==> config.mk <==
export PLATFORM = ihp-sg13g2
export DESIGN_NAME = rom_matrix_stream
export DESIGN_NICKNAME = d
export VERILOG_FILES = /design/src/rtl/rom_matrix_stream_pkg.sv /design/src/rtl/matrix_cursor.sv /design/src/rtl/rom_matrix_stream.sv
export SDC_FILE = /design/constraint.sdc
export NUM_CORES = 1
export LEC_CHECK = 0
export BUFFER_PORTS_ARGS = -buffer_cell sg13g2_buf_2
export CORE_UTILIZATION = 56
export DETAILED_ROUTE_END_ITERATION = 10
export GPL_TIMING_DRIVEN = 0
export HOLD_SLACK_MARGIN = 0.05
export PLACE_DENSITY_LB_ADDON = 0.1
export SLEW_MARGIN = 20
export SYNTH_ARGS = -nofsm -noshare
export SYNTH_HDL_FRONTEND = slang
export SYNTH_HIERARCHICAL = 1
export SYNTH_SLANG_ARGS = --single-unit
==> constraint.sdc <==
create_clock -name clock -period 2 [get_ports clock]
set_input_delay 0.1 -clock clock [delete_from_list [all_inputs] [get_ports clock]]
set_output_delay 0.1 -clock clock [all_outputs]
set_load 0.01 [all_outputs]
==> src/rtl/rom_matrix_stream_pkg.sv <==
// Shared definitions for the ROM matrix streaming device: opcodes, mode bits, FSM states.
package rom_matrix_stream_pkg;

    localparam logic [3:0] OP_NOP  = 4'd0;
    localparam logic [3:0] OP_LDRL = 4'd1;
    localparam logic [3:0] OP_LDRH = 4'd2;
    localparam logic [3:0] OP_LDCL = 4'd3;
    localparam logic [3:0] OP_LDCH = 4'd4;
    localparam logic [3:0] OP_RD   = 4'd5;
    localparam logic [3:0] OP_RDI  = 4'd6;
    localparam logic [3:0] OP_MODE = 4'd7;
    localparam logic [3:0] OP_CLR  = 4'd8;

    localparam int MODE_MAJOR = 0;
    localparam int MODE_STOP  = 1;

    typedef enum logic [1:0] {
        ST_IDLE = 2'd0,
        ST_ADDR = 2'd1,
        ST_DATA = 2'd2
    } state_e;

endpackage

==> src/rtl/matrix_cursor.sv <==
// Row/column cursor: byte-half loads, clear, and read-and-advance with major/wrap/stop rules.
module matrix_cursor #(
    parameter int RW = 7,
    parameter int CW = 7
) (
    input  logic          clock,
    input  logic          reset,
    input  logic          ld_rl,
    input  logic          ld_rh,
    input  logic          ld_cl,
    input  logic          ld_ch,
    input  logic          clr,
    input  logic          adv,
    input  logic          col_major,
    input  logic          stop_mode,
    input  logic [7:0]    imm,
    output logic [RW-1:0] row,
    output logic [CW-1:0] col,
    output logic          at_end
);

    localparam logic [RW-1:0] ROW_LAST = '1;
    localparam logic [CW-1:0] COL_LAST = '1;

    logic [RW-1:0] row_q, row_d;
    logic [CW-1:0] col_q, col_d;
    logic [15:0]   row_ext, col_ext;
    logic          row_last, col_last;
    logic          unused_ext;

    assign row_last = (row_q == ROW_LAST);
    assign col_last = (col_q == COL_LAST);
    assign at_end   = row_last & col_last;
    assign row      = row_q;
    assign col      = col_q;

    // Cursor bits above RW/CW are simply dropped after a byte-half load.
    assign unused_ext = ^{row_ext, col_ext};

    // Next cursor: clear wins, then advance, then loads.
    always_comb begin
        row_d   = row_q;
        col_d   = col_q;
        row_ext = 16'(row_q);
        col_ext = 16'(col_q);
        if (ld_rl) row_ext[7:0]  = imm;
        if (ld_rh) row_ext[15:8] = imm;
        if (ld_cl) col_ext[7:0]  = imm;
        if (ld_ch) col_ext[15:8] = imm;
        if (clr) begin
            row_d = '0;
            col_d = '0;
        end else if (adv) begin
            if (!col_major) begin
                if (!col_last) begin
                    col_d = col_q + 1'b1;
                end else if (!row_last) begin
                    col_d = '0;
                    row_d = row_q + 1'b1;
                end else if (!stop_mode) begin
                    row_d = '0;
                    col_d = '0;
                end
            end else begin
                if (!row_last) begin
                    row_d = row_q + 1'b1;
                end else if (!col_last) begin
                    row_d = '0;
                    col_d = col_q + 1'b1;
                end else if (!stop_mode) begin
                    row_d = '0;
                    col_d = '0;
                end
            end
        end else begin
            row_d = row_ext[RW-1:0];
            col_d = col_ext[CW-1:0];
        end
    end

    // Cursor registers.
    always_ff @(posedge clock or negedge reset) begin
        if (!reset) begin
            row_q <= '0;
            col_q <= '0;
        end else begin
            row_q <= row_d;
            col_q <= col_d;
        end
    end

endmodule

==> src/rtl/rom_matrix_stream.sv <==
// Sequencer-attached ROM matrix reader: instruction decode, read FSM, status flags, outputs.
//
// state   | meaning
// IDLE    | accepts any instruction; RD/RDI latch rom_addr from the cursor
// ADDR    | external ROM registers rom_addr
// DATA    | capture ROM word into out, advance cursor for RDI
//
// Any instruction arriving while busy (ADDR or DATA) is dropped and flags error,
// so the next read is accepted once busy has fallen.
module rom_matrix_stream
    import rom_matrix_stream_pkg::*;
#(
    parameter int ROMRows     = 128,
    parameter int ROMCols     = 128,
    parameter int ROMDataSize = 4
) (
    input  logic                                         clock,
    input  logic                                         reset,
    input  logic [11:0]                                  inst,
    input  logic                                         inst_en,
    output logic [ROMDataSize-1:0]                       out,
    output logic                                         busy,
    output logic                                         done,
    output logic                                         error,
    output logic [$clog2(ROMRows)+$clog2(ROMCols)-1:0]   rom_addr,
    input  logic [ROMDataSize-1:0]                       rom_data_o
);

    localparam int RW = $clog2(ROMRows);
    localparam int CW = $clog2(ROMCols);

    state_e                 state_q, state_d;
    logic [ROMDataSize-1:0] out_q, out_d;
    logic [RW+CW-1:0]       addr_q, addr_d;
    logic                   done_q, done_d;
    logic                   error_q, error_d;
    logic                   major_q, major_d;
    logic                   stop_q, stop_d;
    logic                   rdi_q, rdi_d;

    logic                   ld_rl, ld_rh, ld_cl, ld_ch, clr, adv;
    logic [RW-1:0]          cur_row;
    logic [CW-1:0]          cur_col;
    logic                   at_end;
    logic [3:0]             op;
    logic [7:0]             imm;

    assign op  = inst[11:8];
    assign imm = inst[7:0];

    matrix_cursor #(
        .RW (RW),
        .CW (CW)
    ) u_cursor (
        .clock     (clock),
        .reset     (reset),
        .ld_rl     (ld_rl),
        .ld_rh     (ld_rh),
        .ld_cl     (ld_cl),
        .ld_ch     (ld_ch),
        .clr       (clr),
        .adv       (adv),
        .col_major (major_q),
        .stop_mode (stop_q),
        .imm       (imm),
        .row       (cur_row),
        .col       (cur_col),
        .at_end    (at_end)
    );

    // Instruction decode, FSM next state and status/output next values.
    always_comb begin
        state_d = state_q;
        out_d   = out_q;
        addr_d  = addr_q;
        done_d  = done_q;
        error_d = error_q;
        major_d = major_q;
        stop_d  = stop_q;
        rdi_d   = rdi_q;
        ld_rl   = 1'b0;
        ld_rh   = 1'b0;
        ld_cl   = 1'b0;
        ld_ch   = 1'b0;
        clr     = 1'b0;
        adv     = 1'b0;
        case (state_q)
            ST_IDLE: begin
                if (inst_en) begin
                    case (op)
                        OP_NOP:  ;
                        OP_LDRL: ld_rl = 1'b1;
                        OP_LDRH: ld_rh = 1'b1;
                        OP_LDCL: ld_cl = 1'b1;
                        OP_LDCH: ld_ch = 1'b1;
                        OP_RD, OP_RDI: begin
                            addr_d  = {cur_row, cur_col};
                            rdi_d   = (op == OP_RDI);
                            state_d = ST_ADDR;
                        end
                        OP_MODE: begin
                            major_d = imm[MODE_MAJOR];
                            stop_d  = imm[MODE_STOP];
                        end
                        OP_CLR: begin
                            clr     = 1'b1;
                            done_d  = 1'b0;
                            error_d = 1'b0;
                        end
                        default: error_d = 1'b1;
                    endcase
                end
            end
            ST_ADDR: begin
                state_d = ST_DATA;
                if (inst_en) error_d = 1'b1;
            end
            ST_DATA: begin
                out_d   = rom_data_o;
                adv     = rdi_q;
                if (rdi_q && at_end && stop_q) done_d = 1'b1;
                state_d = ST_IDLE;
                if (inst_en) error_d = 1'b1;
            end
            default: state_d = ST_IDLE;
        endcase
    end

    // State, status and output registers.
    always_ff @(posedge clock or negedge reset) begin
        if (!reset) begin
            state_q <= ST_IDLE;
            out_q   <= '0;
            addr_q  <= '0;
            done_q  <= 1'b0;
            error_q <= 1'b0;
            major_q <= 1'b0;
            stop_q  <= 1'b0;
            rdi_q   <= 1'b0;
        end else begin
            state_q <= state_d;
            out_q   <= out_d;
            addr_q  <= addr_d;
            done_q  <= done_d;
            error_q <= error_d;
            major_q <= major_d;
            stop_q  <= stop_d;
            rdi_q   <= rdi_d;
        end
    end

    assign out      = out_q;
    assign rom_addr = addr_q;
    assign busy     = (state_q != ST_IDLE);
    assign done     = done_q;
    assign error    = error_q;

endmodule

; Word-level counts from Yosys, hierarchy flattened
; Cells that the tools add are included.
; Widths: inputs -> output; s select.
[op_classes]
add_sub_neg = 2
mul = 0
div = 0
magnitude_cmp = 0
eq_ne = 20
shift = 0
mux = 39
bitwise_logic = 1
n_reduce_logical = 19
[op_table]
columns = cell, n
row1 = $mux 7, 18
row2 = $eq 4x3->1 const B, 4
row3 = $mux 1, 15
row4 = $add 7x1->7 const B, 2
row5 = $eq 7x7->1 const B, 2
row6 = $ne 2x2->1 const B, 5
row7 = $eq 4x2->1 const B, 2
row8 = $ne 4x3->1 const B, 2
row9 = $reduce_and 4->1, 2
row10 = $reduce_or 8->1, 1
row11 = $pmux 1 s2, 3
row12 = $reduce_and 2->1, 3
row13 = $reduce_and 3->1, 2
row14 = $reduce_bool 2->1, 3
row15 = $reduce_bool 3->1, 2
row16 = $eq 4x1->1 const B, 1
row17 = $eq 4x4->1 const B, 1
row18 = $logic_not 4->1, 1
row19 = $mux 2, 2
row20 = $pmux 2 s2, 1
row21 = $reduce_or 2->1, 2
row22 = $eq 2x1->1 const B, 1
row23 = $eq 2x2->1 const B, 1
row24 = $logic_and 1x1->1, 2
row25 = 3 further kinds, 3
[word_totals]
ff_bits = 39
latchBits = 0
ramBits = 0
romBits = 0
inputBits = 19
n_memories = 0

; Depth between registers and ports, before layout
; Gate-level depths: netlist of run 1.
[depth]
word_depth = 7
ltp_mapped = 9

; Hierarchy
; Netlist of run 1, hierarchy kept.
[by_module_without_submodules]
columns = module, instances, cells_per_inst, area_each_um2, seq_area_each_um2
row1 = rom_matrix_stream, 1, 79, 1928.7, 1224.7
row2 = matrix_cursor, 1, 134, 1897.3, 685.8

; Worst setup path before layout of run 1
; OpenSTA, ideal clock, no wires.
[synth_path]
kind = reg-to-reg
from = register state_q[1]
to = register u_cursor.row_q[0] (netlist: u_cursor/row[0])
arrival_time_ns = 1.381
t_required_ns = 1.877
path_slack_ns = 0.496
path_stages_with_launch = 9
synth_period_minus_slack_ns = 1.504
path_cell_list = dfrbpq_1 nor2_2 nand3b_1 nor4_1 nand2b_1 nor2_1 a22oi_1 buf_8 mux2_2
[synth_between]
elab_chain_cells = 4
[synth_lines]
columns = element, line
row1 = "start, declared", rom_matrix_stream.sv:32  ; state_e state_q, state_d;
row2 = "start signal, assigned", rom_matrix_stream.sv:141  ; state_q <= state_d;
row3 = $logic_not 2->1 (*), rom_matrix_stream.sv:87  ; case (state_q)
row4 = $mux 1 (*), rom_matrix_stream.sv:87
row5 = named net clr, rom_matrix_stream.sv:41  ; logic ld_rl, ld_rh, ld_cl, ld_ch, clr, adv;
row6 = $ne 4x3->1 (no line) / $reduce_bool 3->1 (equally long branches), --
row7 = $reduce_and 2->1 (no line), --
row8 = "end signal, assigned", matrix_cursor.sv:87  ; row_q <= row_d;
row9 = "end, declared", matrix_cursor.sv:25  ; logic [RW-1:0] row_q, row_d;
; The timed path passes the listed nets; every way through them passes the cells marked *.
; A chain may end at the register's enable or synchronous reset.

; Worst setup path after layout of run 1
[layout_path]
from = register state_q[1]
to = register u_cursor.row_q[3] (netlist: u_cursor/row[3])
; Same word-level chain as after synthesis.

==> results.py, run 1 <==
metrics = {
    "layout": {
        "stdcell_count": 274,
        "postLayoutCellArea_sq_mm": 0.00443,
        "syn2layout_area_growth_pct": 16.2,
        "final-seq-area_sq_mm": 0.00191,
        "fin_nets": 294,
        "multiInputGateArea_sq_mm": 0.00164,
        "n_fill_cell": 332,
        "n_antenna_cell": 0,
        "utilization_pct": 68.0,
        "layout-drive-gt1-share_pct": 23.0,
    },
    "cts": {
        "cts_max_level": 3,
        "clk_pin_slew_worst_paths_ns": 0.04,
        "clockBufferDepth": 2,
        "cts.sinks": 39,
        "cts_made_buffers": 9,
        "root_buffer": "buf_4",
        "cts_tree": "done",
        "clk-insertion-delay-late_ns": 0.22,
        "post_cts.repair.setup_buffers": 0,
    },
    "drt": {
        "drc": 0,
        "wl_per_cell_um": 26.0,
        "drt_iter0_drc": 116,
        "vias": 1747,
        "drt-total-wl_um": 7130,
        "drtAntennaViolNets": 0,
        "vias_per_cell": 6.38,
        "drt_first_pass_iters": 4,
    },
    "timing": {
        "tns_ns": 0,
        "max_slew_margin_pct": 84.4,
        "fmax_ghz": 0.559,
        "final_max_slew_viol_count": 0,
        "drv_fanout": 0,
        "hold_violations": 0,
        "worst_pin_slew_ns": 0.391,
        "rsz0062_at_grt": "false",
        "post-route-period-util_pct": 89.4,
        "layout_min_cycle_time_ns": 1.79,
        "setup_violations": 0,
        "fin_skew_ns": 0.00657,
    },
    "worst_setup_path": {
        "crit_arrival_ns": 1.89,
        "path_max_fanout": 8,
        "critPathRequiredTime_ns": 2.10,
        "setup.worst_path.start_class": "register",
        "end_kind": "register",
        "path_class": "register to register",
        "reg2regPathDepth": 10,
    },
    "floorplan": {
        "core_region_area_sq_mm": 0.00652,
        "num_io_pins": 40,
        "dieHeight_um": 117,
        "dieWidth_um": 117,
        "nWellTaps": 0,
        "die-area_sq_mm": 0.0138,
        "start_util_pct": 58.5,
        "num_rows": 21,
    },
    "placed_design": {
        "gp_congestion": 0.501,
        "post_dp_cell_area_sq_mm": 0.00425,
        "dp_cells": 262,
        "place_hpwl_um": 5490,
        "port_buffers": 38,
    },
    "flow_run": {
        "drv_cap": 0,
    },
    "yosys": {
        "ys_warn_count": 4,
        "synth_fp_nets": 230,
        "syn-cell-area_sq_mm": 0.00381,
        "synth_area_per_cell_sq_um": 18.1,
        "synthCells": 211,
    },
    "global_route": {
        "grt_first_pass_wirelength_um": 11300,
        "grt_pass1_vias": 1798,
        "grt_max_degree": 9,
        "overflow": 0,
        "gr-usage-all-layers_pct": 7.42,
        "antenna_found_initial": 0,
    },
    "pwr": {
        "pwr-share-clk_pct": 14.0,
        "power_density_mw_per_mm2": 535,
        "leakage_uw": 0.156,
        "peakVddDrop_mv": 3.22,
        "internal_power_uw": 1850,
        "p_seq_share_pct": 65.7,
        "switching_power_uw": 520,
        "power_frac_comb_pct": 20.3,
        "power_uw": 2370,
        "p_sw_share_pct": 22.0,
    },
    "worst_hold_path": {
        "holdCritPathClass": "input pin to register",
        "holdPathStages": 2,
    },
    "run_status": {
        "outcome": "complete, no violations",
    },
}
timing repair:
action,in CTS,in global routing
hold endpoints to repair,0,2
hold buffers,0,2
setup endpoints to repair,9,0
resized for setup,1,0
per-stage QoR:
stage               setup WS [ns]  hold WS [ns]
finish                      0.212        0.0694
global route               0.0263        0.0555
detailed placement        -0.0572         0.291
global placement            0.105         0.274
floorplan                   0.496         0.197
CTS                         0.211        0.0565
critical path: stages (launching register included):
cell and delay, ns:
dfrbpq_1 0.22, nor2_2 0.10, nand3b_1 0.14, nor4_2 0.33, nand2b_1 0.20, nor2_1 0.05, a22oi_1 0.12, buf_8 0.11
buf_1 0.15, and2_2 0.18, a21oi_1 0.08
power groups by stage:
stage	clock (uW)	sequential (uW)	combinational, uW
6_report	331	1560	482
5_1_grt	373	1590	535
4_1_cts	340	1560	490
3_5_place_dp	0	1570	486
3_3_place_gp	0	1570	454
2_1_floorplan	0	1570	237
flip-flops by register name (all words and copies together) (netlist names):
signal,cells
out,4
major_q,1
state_q,2
error,1
done,1
u_cursor/col,7
u_cursor/row,7
stop_q,1
rom_addr,14
rdi_q,1
layout by cell type (no fill, tap or decap), types with 7 or more instances in the layout:
master    count
dfrbpq_1     39
buf_2        39
a21oi_1      27
mux2_1       20
inv_1        14
a22oi_1      14
buf_1        13
nand2_1      12
buf_4        11
nand2b_1     10
nor2_1       10
nand3_1      10
and2_1        8
o21ai_1       7
routing by layer:
layer / GRT usage, % / wire length (um) / vias to the layer above
Metal1: - / - / 914
Metal2: 19.0 / 3710 / 785
Metal3: 11.4 / 3080 / 48
Metal4: 0.241 / 335 / 0
Metal5: 0 / 0 / -
final timing paths:
check	from	end	slack, ns
setup / recovery	state_q[1]	u_cursor/row[3]	0.21
hold / removal	rom_data_o[2]	out[2]	0.07
setup reg to reg	state_q[1]	u_cursor/row[3]	0.21
hold reg to reg	state_q[1]	state_q[1]	0.30
max in group asynchronous	reset	u_cursor/col[4]	1.28
min in group asynchronous	reset	u_cursor/col[5]	0.21
layout make-up:
| class | count | area share [%] |
|---|---|---|
| sequential | 39 | 43.1 |
| multi-input combinational | 150 | 37.0 |
| timing repair buffer | 53 | 10.7 |
| buffer | 9 | 4.55 |
| clock buffer | 9 | 2.95 |
| inverter | 13 | 1.60 |
| clock inverter | 1 | 0.123 |
Power figures use the tool's default switching activity.
==> run 2, diff against run 1 <==
--- a/config.mk
+++ b/config.mk
@@ -6,7 +6,8 @@
 export NUM_CORES = 1
 export LEC_CHECK = 0
 export BUFFER_PORTS_ARGS = -buffer_cell sg13g2_buf_2
-export CORE_UTILIZATION = 56
+export CORE_UTILIZATION = 52
+export CTS_BUF_LIST = sg13g2_buf_4 sg13g2_buf_8
 export DETAILED_ROUTE_END_ITERATION = 10
 export GPL_TIMING_DRIVEN = 0
 export HOLD_SLACK_MARGIN = 0.05
==> constraint.sdc (replaced) <==
create_clock -name clock -period 1.44 [get_ports clock]
set_input_delay 0.072 -clock clock [delete_from_list [all_inputs] [get_ports clock]]
set_output_delay 0.072 -clock clock [all_outputs]
set_load 0.01 [all_outputs]
==> run 2 against run 1 <==
Clock power rose by 38%. Via count rose by 8.6%. Total power rose by 41%. Final area rose by 9.7%. Flip-flop and latch count did not move. Critical path depth fell by 1. Fmax rose by 28%. First-iteration DRC count rose by 19%. Critical path type unchanged. Critical endpoint is now u_cursor/row[2]. Largest cell class unchanged. Largest power group unchanged.
==> results.py, run 2 (synthesized netlist as in run 1, its figures left out) <==
metrics = {
    "global_route": {
        "grt_first_pass_wirelength_um": 11700,
        "antenna_found_initial": 0,
        "grt_pass1_vias": 1904,
        "overflow": 0,
        "grt_max_degree": 9,
        "gr-usage-all-layers_pct": 7.29,
    },
    "floorplan": {
        "start_util_pct": 53.9,
        "num_io_pins": 40,
        "core_region_area_sq_mm": 0.00707,
        "die-area_sq_mm": 0.0145,
        "num_rows": 22,
        "dieWidth_um": 121,
        "nWellTaps": 0,
        "dieHeight_um": 121,
    },
    "layout": {
        "stdcell_count": 310,
        "fin_nets": 330,
        "postLayoutCellArea_sq_mm": 0.00486,
        "largest_register_ffs": 14,
        "n_antenna_cell": 0,
        "final_common_cell": "buf_2",
        "syn2layout_area_growth_pct": 27.5,
        "layout-drive-gt1-share_pct": 27.7,
        "multiInputGateArea_sq_mm": 0.00170,
        "utilization_pct": 68.8,
        "final-seq-area_sq_mm": 0.00191,
        "n_fill_cell": 322,
        "final_cell_mix": "buf_2, buf_1, dfrbpq_1",
    },
    "timing": {
        "layout_min_cycle_time_ns": 1.40,
        "post-route-period-util_pct": 97.2,
        "final_max_slew_viol_count": 0,
        "fin_skew_ns": 0.00400,
        "max_slew_margin_pct": 90.4,
        "setup_violations": 0,
        "tns_ns": 0,
        "worst_pin_slew_ns": 0.240,
        "hold_violations": 0,
        "rsz0062_at_grt": "true",
        "drv_fanout": 0,
        "fmax_ghz": 0.714,
    },
    "worst_hold_path": {
        "holdCritPathClass": "input pin to register",
        "hold_start": "inst[1]",
        "holdPathStages": 2,
        "holdPathEnd": "stop_q",
    },
    "pwr": {
        "power_uw": 3350,
        "leakage_uw": 0.175,
        "peakVddDrop_mv": 4.67,
        "power_density_mw_per_mm2": 689,
    },
    "cts": {
        "clk_pin_slew_worst_paths_ns": 0.04,
        "cts_made_buffers": 9,
        "clockBufferDepth": 2,
        "cts_tree": "done",
        "cts_max_level": 3,
        "root_buffer": "buf_4",
        "clk-insertion-delay-late_ns": 0.22,
        "cts.sinks": 39,
    },
    "placed_design": {
        "post_dp_cell_area_sq_mm": 0.00426,
        "place_hpwl_um": 5360,
        "dp_cells": 262,
        "gp_congestion": 0.502,
        "port_buffers": 38,
    },
    "drt": {
        "drtAntennaViolNets": 0,
        "drt_iter0_drc": 138,
        "vias_per_cell": 6.12,
        "vias": 1897,
        "drt-total-wl_um": 7690,
        "drc": 0,
        "drt_first_pass_iters": 4,
        "wl_per_cell_um": 24.8,
    },
    "worst_setup_path": {
        "critPathRequiredTime_ns": 1.54,
        "end_kind": "register",
        "path_max_fanout": 8,
        "setup.worst_path.start_class": "register",
        "regToRegEndpoint": "u_cursor/row[2]",
        "path_class": "register to register",
        "r2r-start": "u_cursor/col[0]",
        "reg2regPathDepth": 9,
        "crit_arrival_ns": 1.50,
        "timing.reg2reg.setup_slack_ns": 0.04,
    },
    "run_status": {
        "outcome": "complete, no violations",
    },
    "flow_run": {
        "drv_cap": 0,
    },
}
[run 2: cell count changes in the layout (fill, tap and decap cells not counted), sizes merged]
cell         before  now
buf              69  101
dlygate4sd3       2    6
[run 2: repair_timing]
item | 4_1_cts | 5_1_grt
setup buffers | 18 | 19
setup endpoints to repair | 14 | 21
pin swaps | 5 | 7
hold buffers | 5 | 1
hold endpoints to repair | 5 | 1
cloned | 0 | 0
resized for setup | 12 | 16
[run 2: how the worst max path moves through the flow]
stage / from / to / depth (start not counted)
6_report: u_cursor/col[0] / u_cursor/row[2] / 9
5_1_grt: state_q[1] / error / 16
4_1_cts: state_q[0] / u_cursor/row[3] / 10
3_5_place_dp: state_q[1] / u_cursor/row[2] / 10
3_3_place_gp: state_q[1] / u_cursor/col[1] / 9
2_1_floorplan: state_q[1] / u_cursor/row[0] / 8
[run 2: critical path: stages, from the launching register on]
cell and delay, ns:
dfrbpq_1 0.20, buf_4 0.12, and4_1 0.17, buf_8 0.09, nand3_1 0.15, a22oi_1 0.15, buf_8 0.11, buf_16 0.07
and2_2 0.14, a21oi_2 0.07
[run 2: report_power, final]
part / switching [uW] / internal [uW] / total, uW
sequential: 202 / 1970 / 2170
combinational: 319 / 403 / 722
clock: 228 / 231 / 458
[run 2: layer usage]
metal	GRT usage, %	share of wire [%]	vias to the layer above	wire [um]
Metal5	0	0.35	-	27
Metal4	0	3.9	2	297
Metal3	11.3	43	55	3320
Metal2	18.7	53	854	4040
Metal1	-	-	986	-
[run 2: cell type report]
class | count | share of cell area [%]
sequential | 39 | 39.4
multi-input combinational | 150 | 35.0
buffer | 9 | 4.14
timing repair buffer | 89 | 17.1
inverter | 13 | 1.53
clock inverter | 1 | 0.112
clock buffer | 9 | 2.69
[run 2: per-stage QoR]
step                hold WS (ns)  worst slack [ns]
floorplan                  0.169             0.108
global placement           0.261            -0.196
detailed placement         0.261            -0.354
CTS                       0.0516         -0.000480
global route              0.0738           -0.0690
finish                    0.0814            0.0402
==> run 3, diff against run 2 <==
--- a/config.mk
+++ b/config.mk
@@ -5,10 +5,10 @@
 export SDC_FILE = /design/constraint.sdc
 export NUM_CORES = 1
 export LEC_CHECK = 0
-export BUFFER_PORTS_ARGS = -buffer_cell sg13g2_buf_2
-export CORE_UTILIZATION = 52
+export CORE_UTILIZATION = 57
 export CTS_BUF_LIST = sg13g2_buf_4 sg13g2_buf_8
 export DETAILED_ROUTE_END_ITERATION = 10
+export DONT_BUFFER_PORTS = 1
 export GPL_TIMING_DRIVEN = 0
 export HOLD_SLACK_MARGIN = 0.05
 export PLACE_DENSITY_LB_ADDON = 0.1
==> run 3 against run 2 <==
The flow now finishes with violations (setup timing). Fmax fell by 5.5%. Worst setup slack lost 0.082 ns. Sequential power up 3%. Hold slack worse by 0.012 ns. Clock power rose by 0.9%. Sequential share of layout area up 2.4 points. Non-clock buffer count shrank 41. Via count decreased by 0.32%. Die area decreased by 6.3%. Total power is 4.4% lower. Critical path depth unchanged. Largest cell class unchanged. Highest routed layer is now Metal4.
==> results.py, run 3 (synthesized netlist as in run 1, its figures left out) <==
metrics = {
    "layout": {
        "layout-drive-gt1-share_pct": 19.0,
        "multiInputGateArea_sq_mm": 0.00170,
        "largest_register_ffs": 14,
        "stdcell_count": 269,
        "final_cell_mix": "dfrbpq_1, buf_1, mux2_1, a21oi_1, a22oi_1",
        "final-seq-area_sq_mm": 0.00191,
        "n_antenna_cell": 0,
        "syn2layout_area_growth_pct": 20.1,
        "fin_nets": 289,
        "final_common_cell": "dfrbpq_1",
        "n_fill_cell": 291,
    },
    "worst_setup_path": {
        "regToRegEndpoint": "u_cursor/row[5]",
        "reg2regPathDepth": 9,
        "critPathRequiredTime_ns": 1.55,
        "end_kind": "register",
        "path_class": "register to register",
        "setup.worst_path.start_class": "register",
        "timing.reg2reg.setup_slack_ns": -0.04,
        "path_max_fanout": 8,
        "r2r-start": "u_cursor/col[0]",
        "crit_arrival_ns": 1.59,
    },
    "placed_design": {
        "port_buffers": 0,
        "place_hpwl_um": 5230,
        "gp_congestion": 0.508,
        "dp_cells": 218,
        "place_ws_ns": -0.337,
    },
    "global_route": {
        "grt_max_degree": 40,
        "gr-usage-all-layers_pct": 7.84,
        "grt_pass1_vias": 1785,
        "antenna_found_initial": 0,
        "overflow": 0,
        "grt_first_pass_wirelength_um": 11700,
    },
    "floorplan": {
        "start_util_pct": 59.2,
        "dieHeight_um": 117,
        "nWellTaps": 0,
        "dieWidth_um": 117,
        "core_region_area_sq_mm": 0.00644,
        "num_rows": 21,
        "die-area_sq_mm": 0.0136,
        "num_io_pins": 40,
    },
    "timing": {
        "rsz0062_at_grt": "true",
        "final_max_slew_viol_count": 0,
        "layout_min_cycle_time_ns": 1.48,
        "hold_violations": 0,
        "drv_fanout": 0,
        "setup_violations": 5,
        "setup_ws_ns": -0.0418,
        "fin_skew_ns": 0.00520,
        "post-route-period-util_pct": 103,
        "fmax_ghz": 0.675,
        "worst_pin_slew_ns": 0.232,
        "max_slew_margin_pct": 90.8,
    },
    "cts": {
        "clk-insertion-delay-late_ns": 0.23,
        "root_buffer": "buf_4",
        "cts.sinks": 39,
        "cts_made_buffers": 9,
        "clockBufferDepth": 2,
        "cts_tree": "done",
        "cts_max_level": 3,
        "clk_pin_slew_worst_paths_ns": 0.04,
    },
    "drt": {
        "drtAntennaViolNets": 0,
        "drt_iter0_drc": 180,
        "drt_first_pass_iters": 4,
        "drt-total-wl_um": 7660,
        "vias": 1891,
        "wl_per_cell_um": 28.5,
        "vias_per_cell": 7.03,
        "drc": 0,
    },
    "pwr": {
        "power_frac_comb_pct": 15.7,
        "pwr-share-clk_pct": 14.4,
        "internal_power_uw": 2490,
        "power_density_mw_per_mm2": 700,
        "p_sw_share_pct": 22.3,
        "p_seq_share_pct": 69.9,
        "peakVddDrop_mv": 6.73,
        "switching_power_uw": 715,
        "leakage_uw": 0.151,
    },
    "run_status": {
        "outcome": "complete, but fails checks",
        "violations": "setup timing",
    },
    "worst_hold_path": {
        "holdPathStages": 3,
        "holdCritPathClass": "input pin to register",
        "hold_start": "inst[9]",
        "holdPathEnd": "rdi_q",
    },
    "flow_run": {
        "drv_cap": 0,
    },
}
==> run 3: power groups by stage <==
stage	clock network (uW)	registers, uW	logic (uW)
4_1_cts	474	2260	464
3_5_place_dp	0	2270	409
5_1_grt	515	2290	551
2_1_floorplan	0	2190	329
3_3_place_gp	0	2270	365
6_report	462	2240	501
==> run 3: worst max path at each step <==
stage | from | end | slack [ns]
final | u_cursor/col[0] | u_cursor/row[5] | -0.04
after global routing | u_cursor/col[0] | u_cursor/row[5] | -0.11
after CTS | state_q[0] | u_cursor/row[0] | 0.002
after detailed placement | state_q[1] | u_cursor/row[2] | -0.34
after global placement | state_q[1] | u_cursor/col[3] | -0.11
after floorplan | state_q[1] | u_cursor/row[0] | 0.11
==> run 3: area by class of cell <==
| cell class | instances | area share, % |
|---|---|---|
| buffer | 9 | 4.60 |
| clock buffer | 9 | 2.85 |
| clock inverter | 1 | 0.119 |
| inverter | 13 | 1.67 |
| multi-input combinational | 150 | 37.2 |
| sequential | 39 | 41.8 |
| timing repair buffer | 48 | 11.7 |
==> run 3: what timing repair did <==
action                                  CTS  global route
resized for setup                        11            21
hold buffers                             12             0
setup buffers                            28             6
endpoints found under the setup margin   14            21
endpoints found under the hold margin    51             0
pin swaps                                 7             9
==> run 3: metal layers <==
metal | vias up | share of wire [%] | GRT usage (%) | wire, um
Metal2 | 868 | 53 | 21.5 | 4040
Metal5 | - | 0 | 0 | 0
Metal1 | 900 | - | - | -
Metal3 | 123 | 40 | 10.9 | 3070
Metal4 | 0 | 7.1 | 0.419 | 546
==> run 3: worst max-delay path, cell delays in order (launching register included) <==
cell,delay (ns)
dfrbpq_1,0.18
buf_1,0.15
and4_1,0.20
buf_8,0.09
nand3_1,0.16
a22oi_1,0.17
buf_8,0.11
buf_16,0.07
and2_2,0.14
a21oi_1,0.08
==> run 3: stage by stage <==
stage	util, %	hold WS (ns)	instance area, sq um	power, uW	TNS, ns
final	71.1	0.0693	4580	3200	-0.131
after CTS	68.7	0.0573	4430	3190	0
after detailed placement	60.1	0.187	3870	2680	-3.67
after global routing	71.1	0.0602	4580	3350	-0.895
after floorplan	-	0.169	3820	2510	0
after global placement	59.3	0.183	3820	2640	-0.919
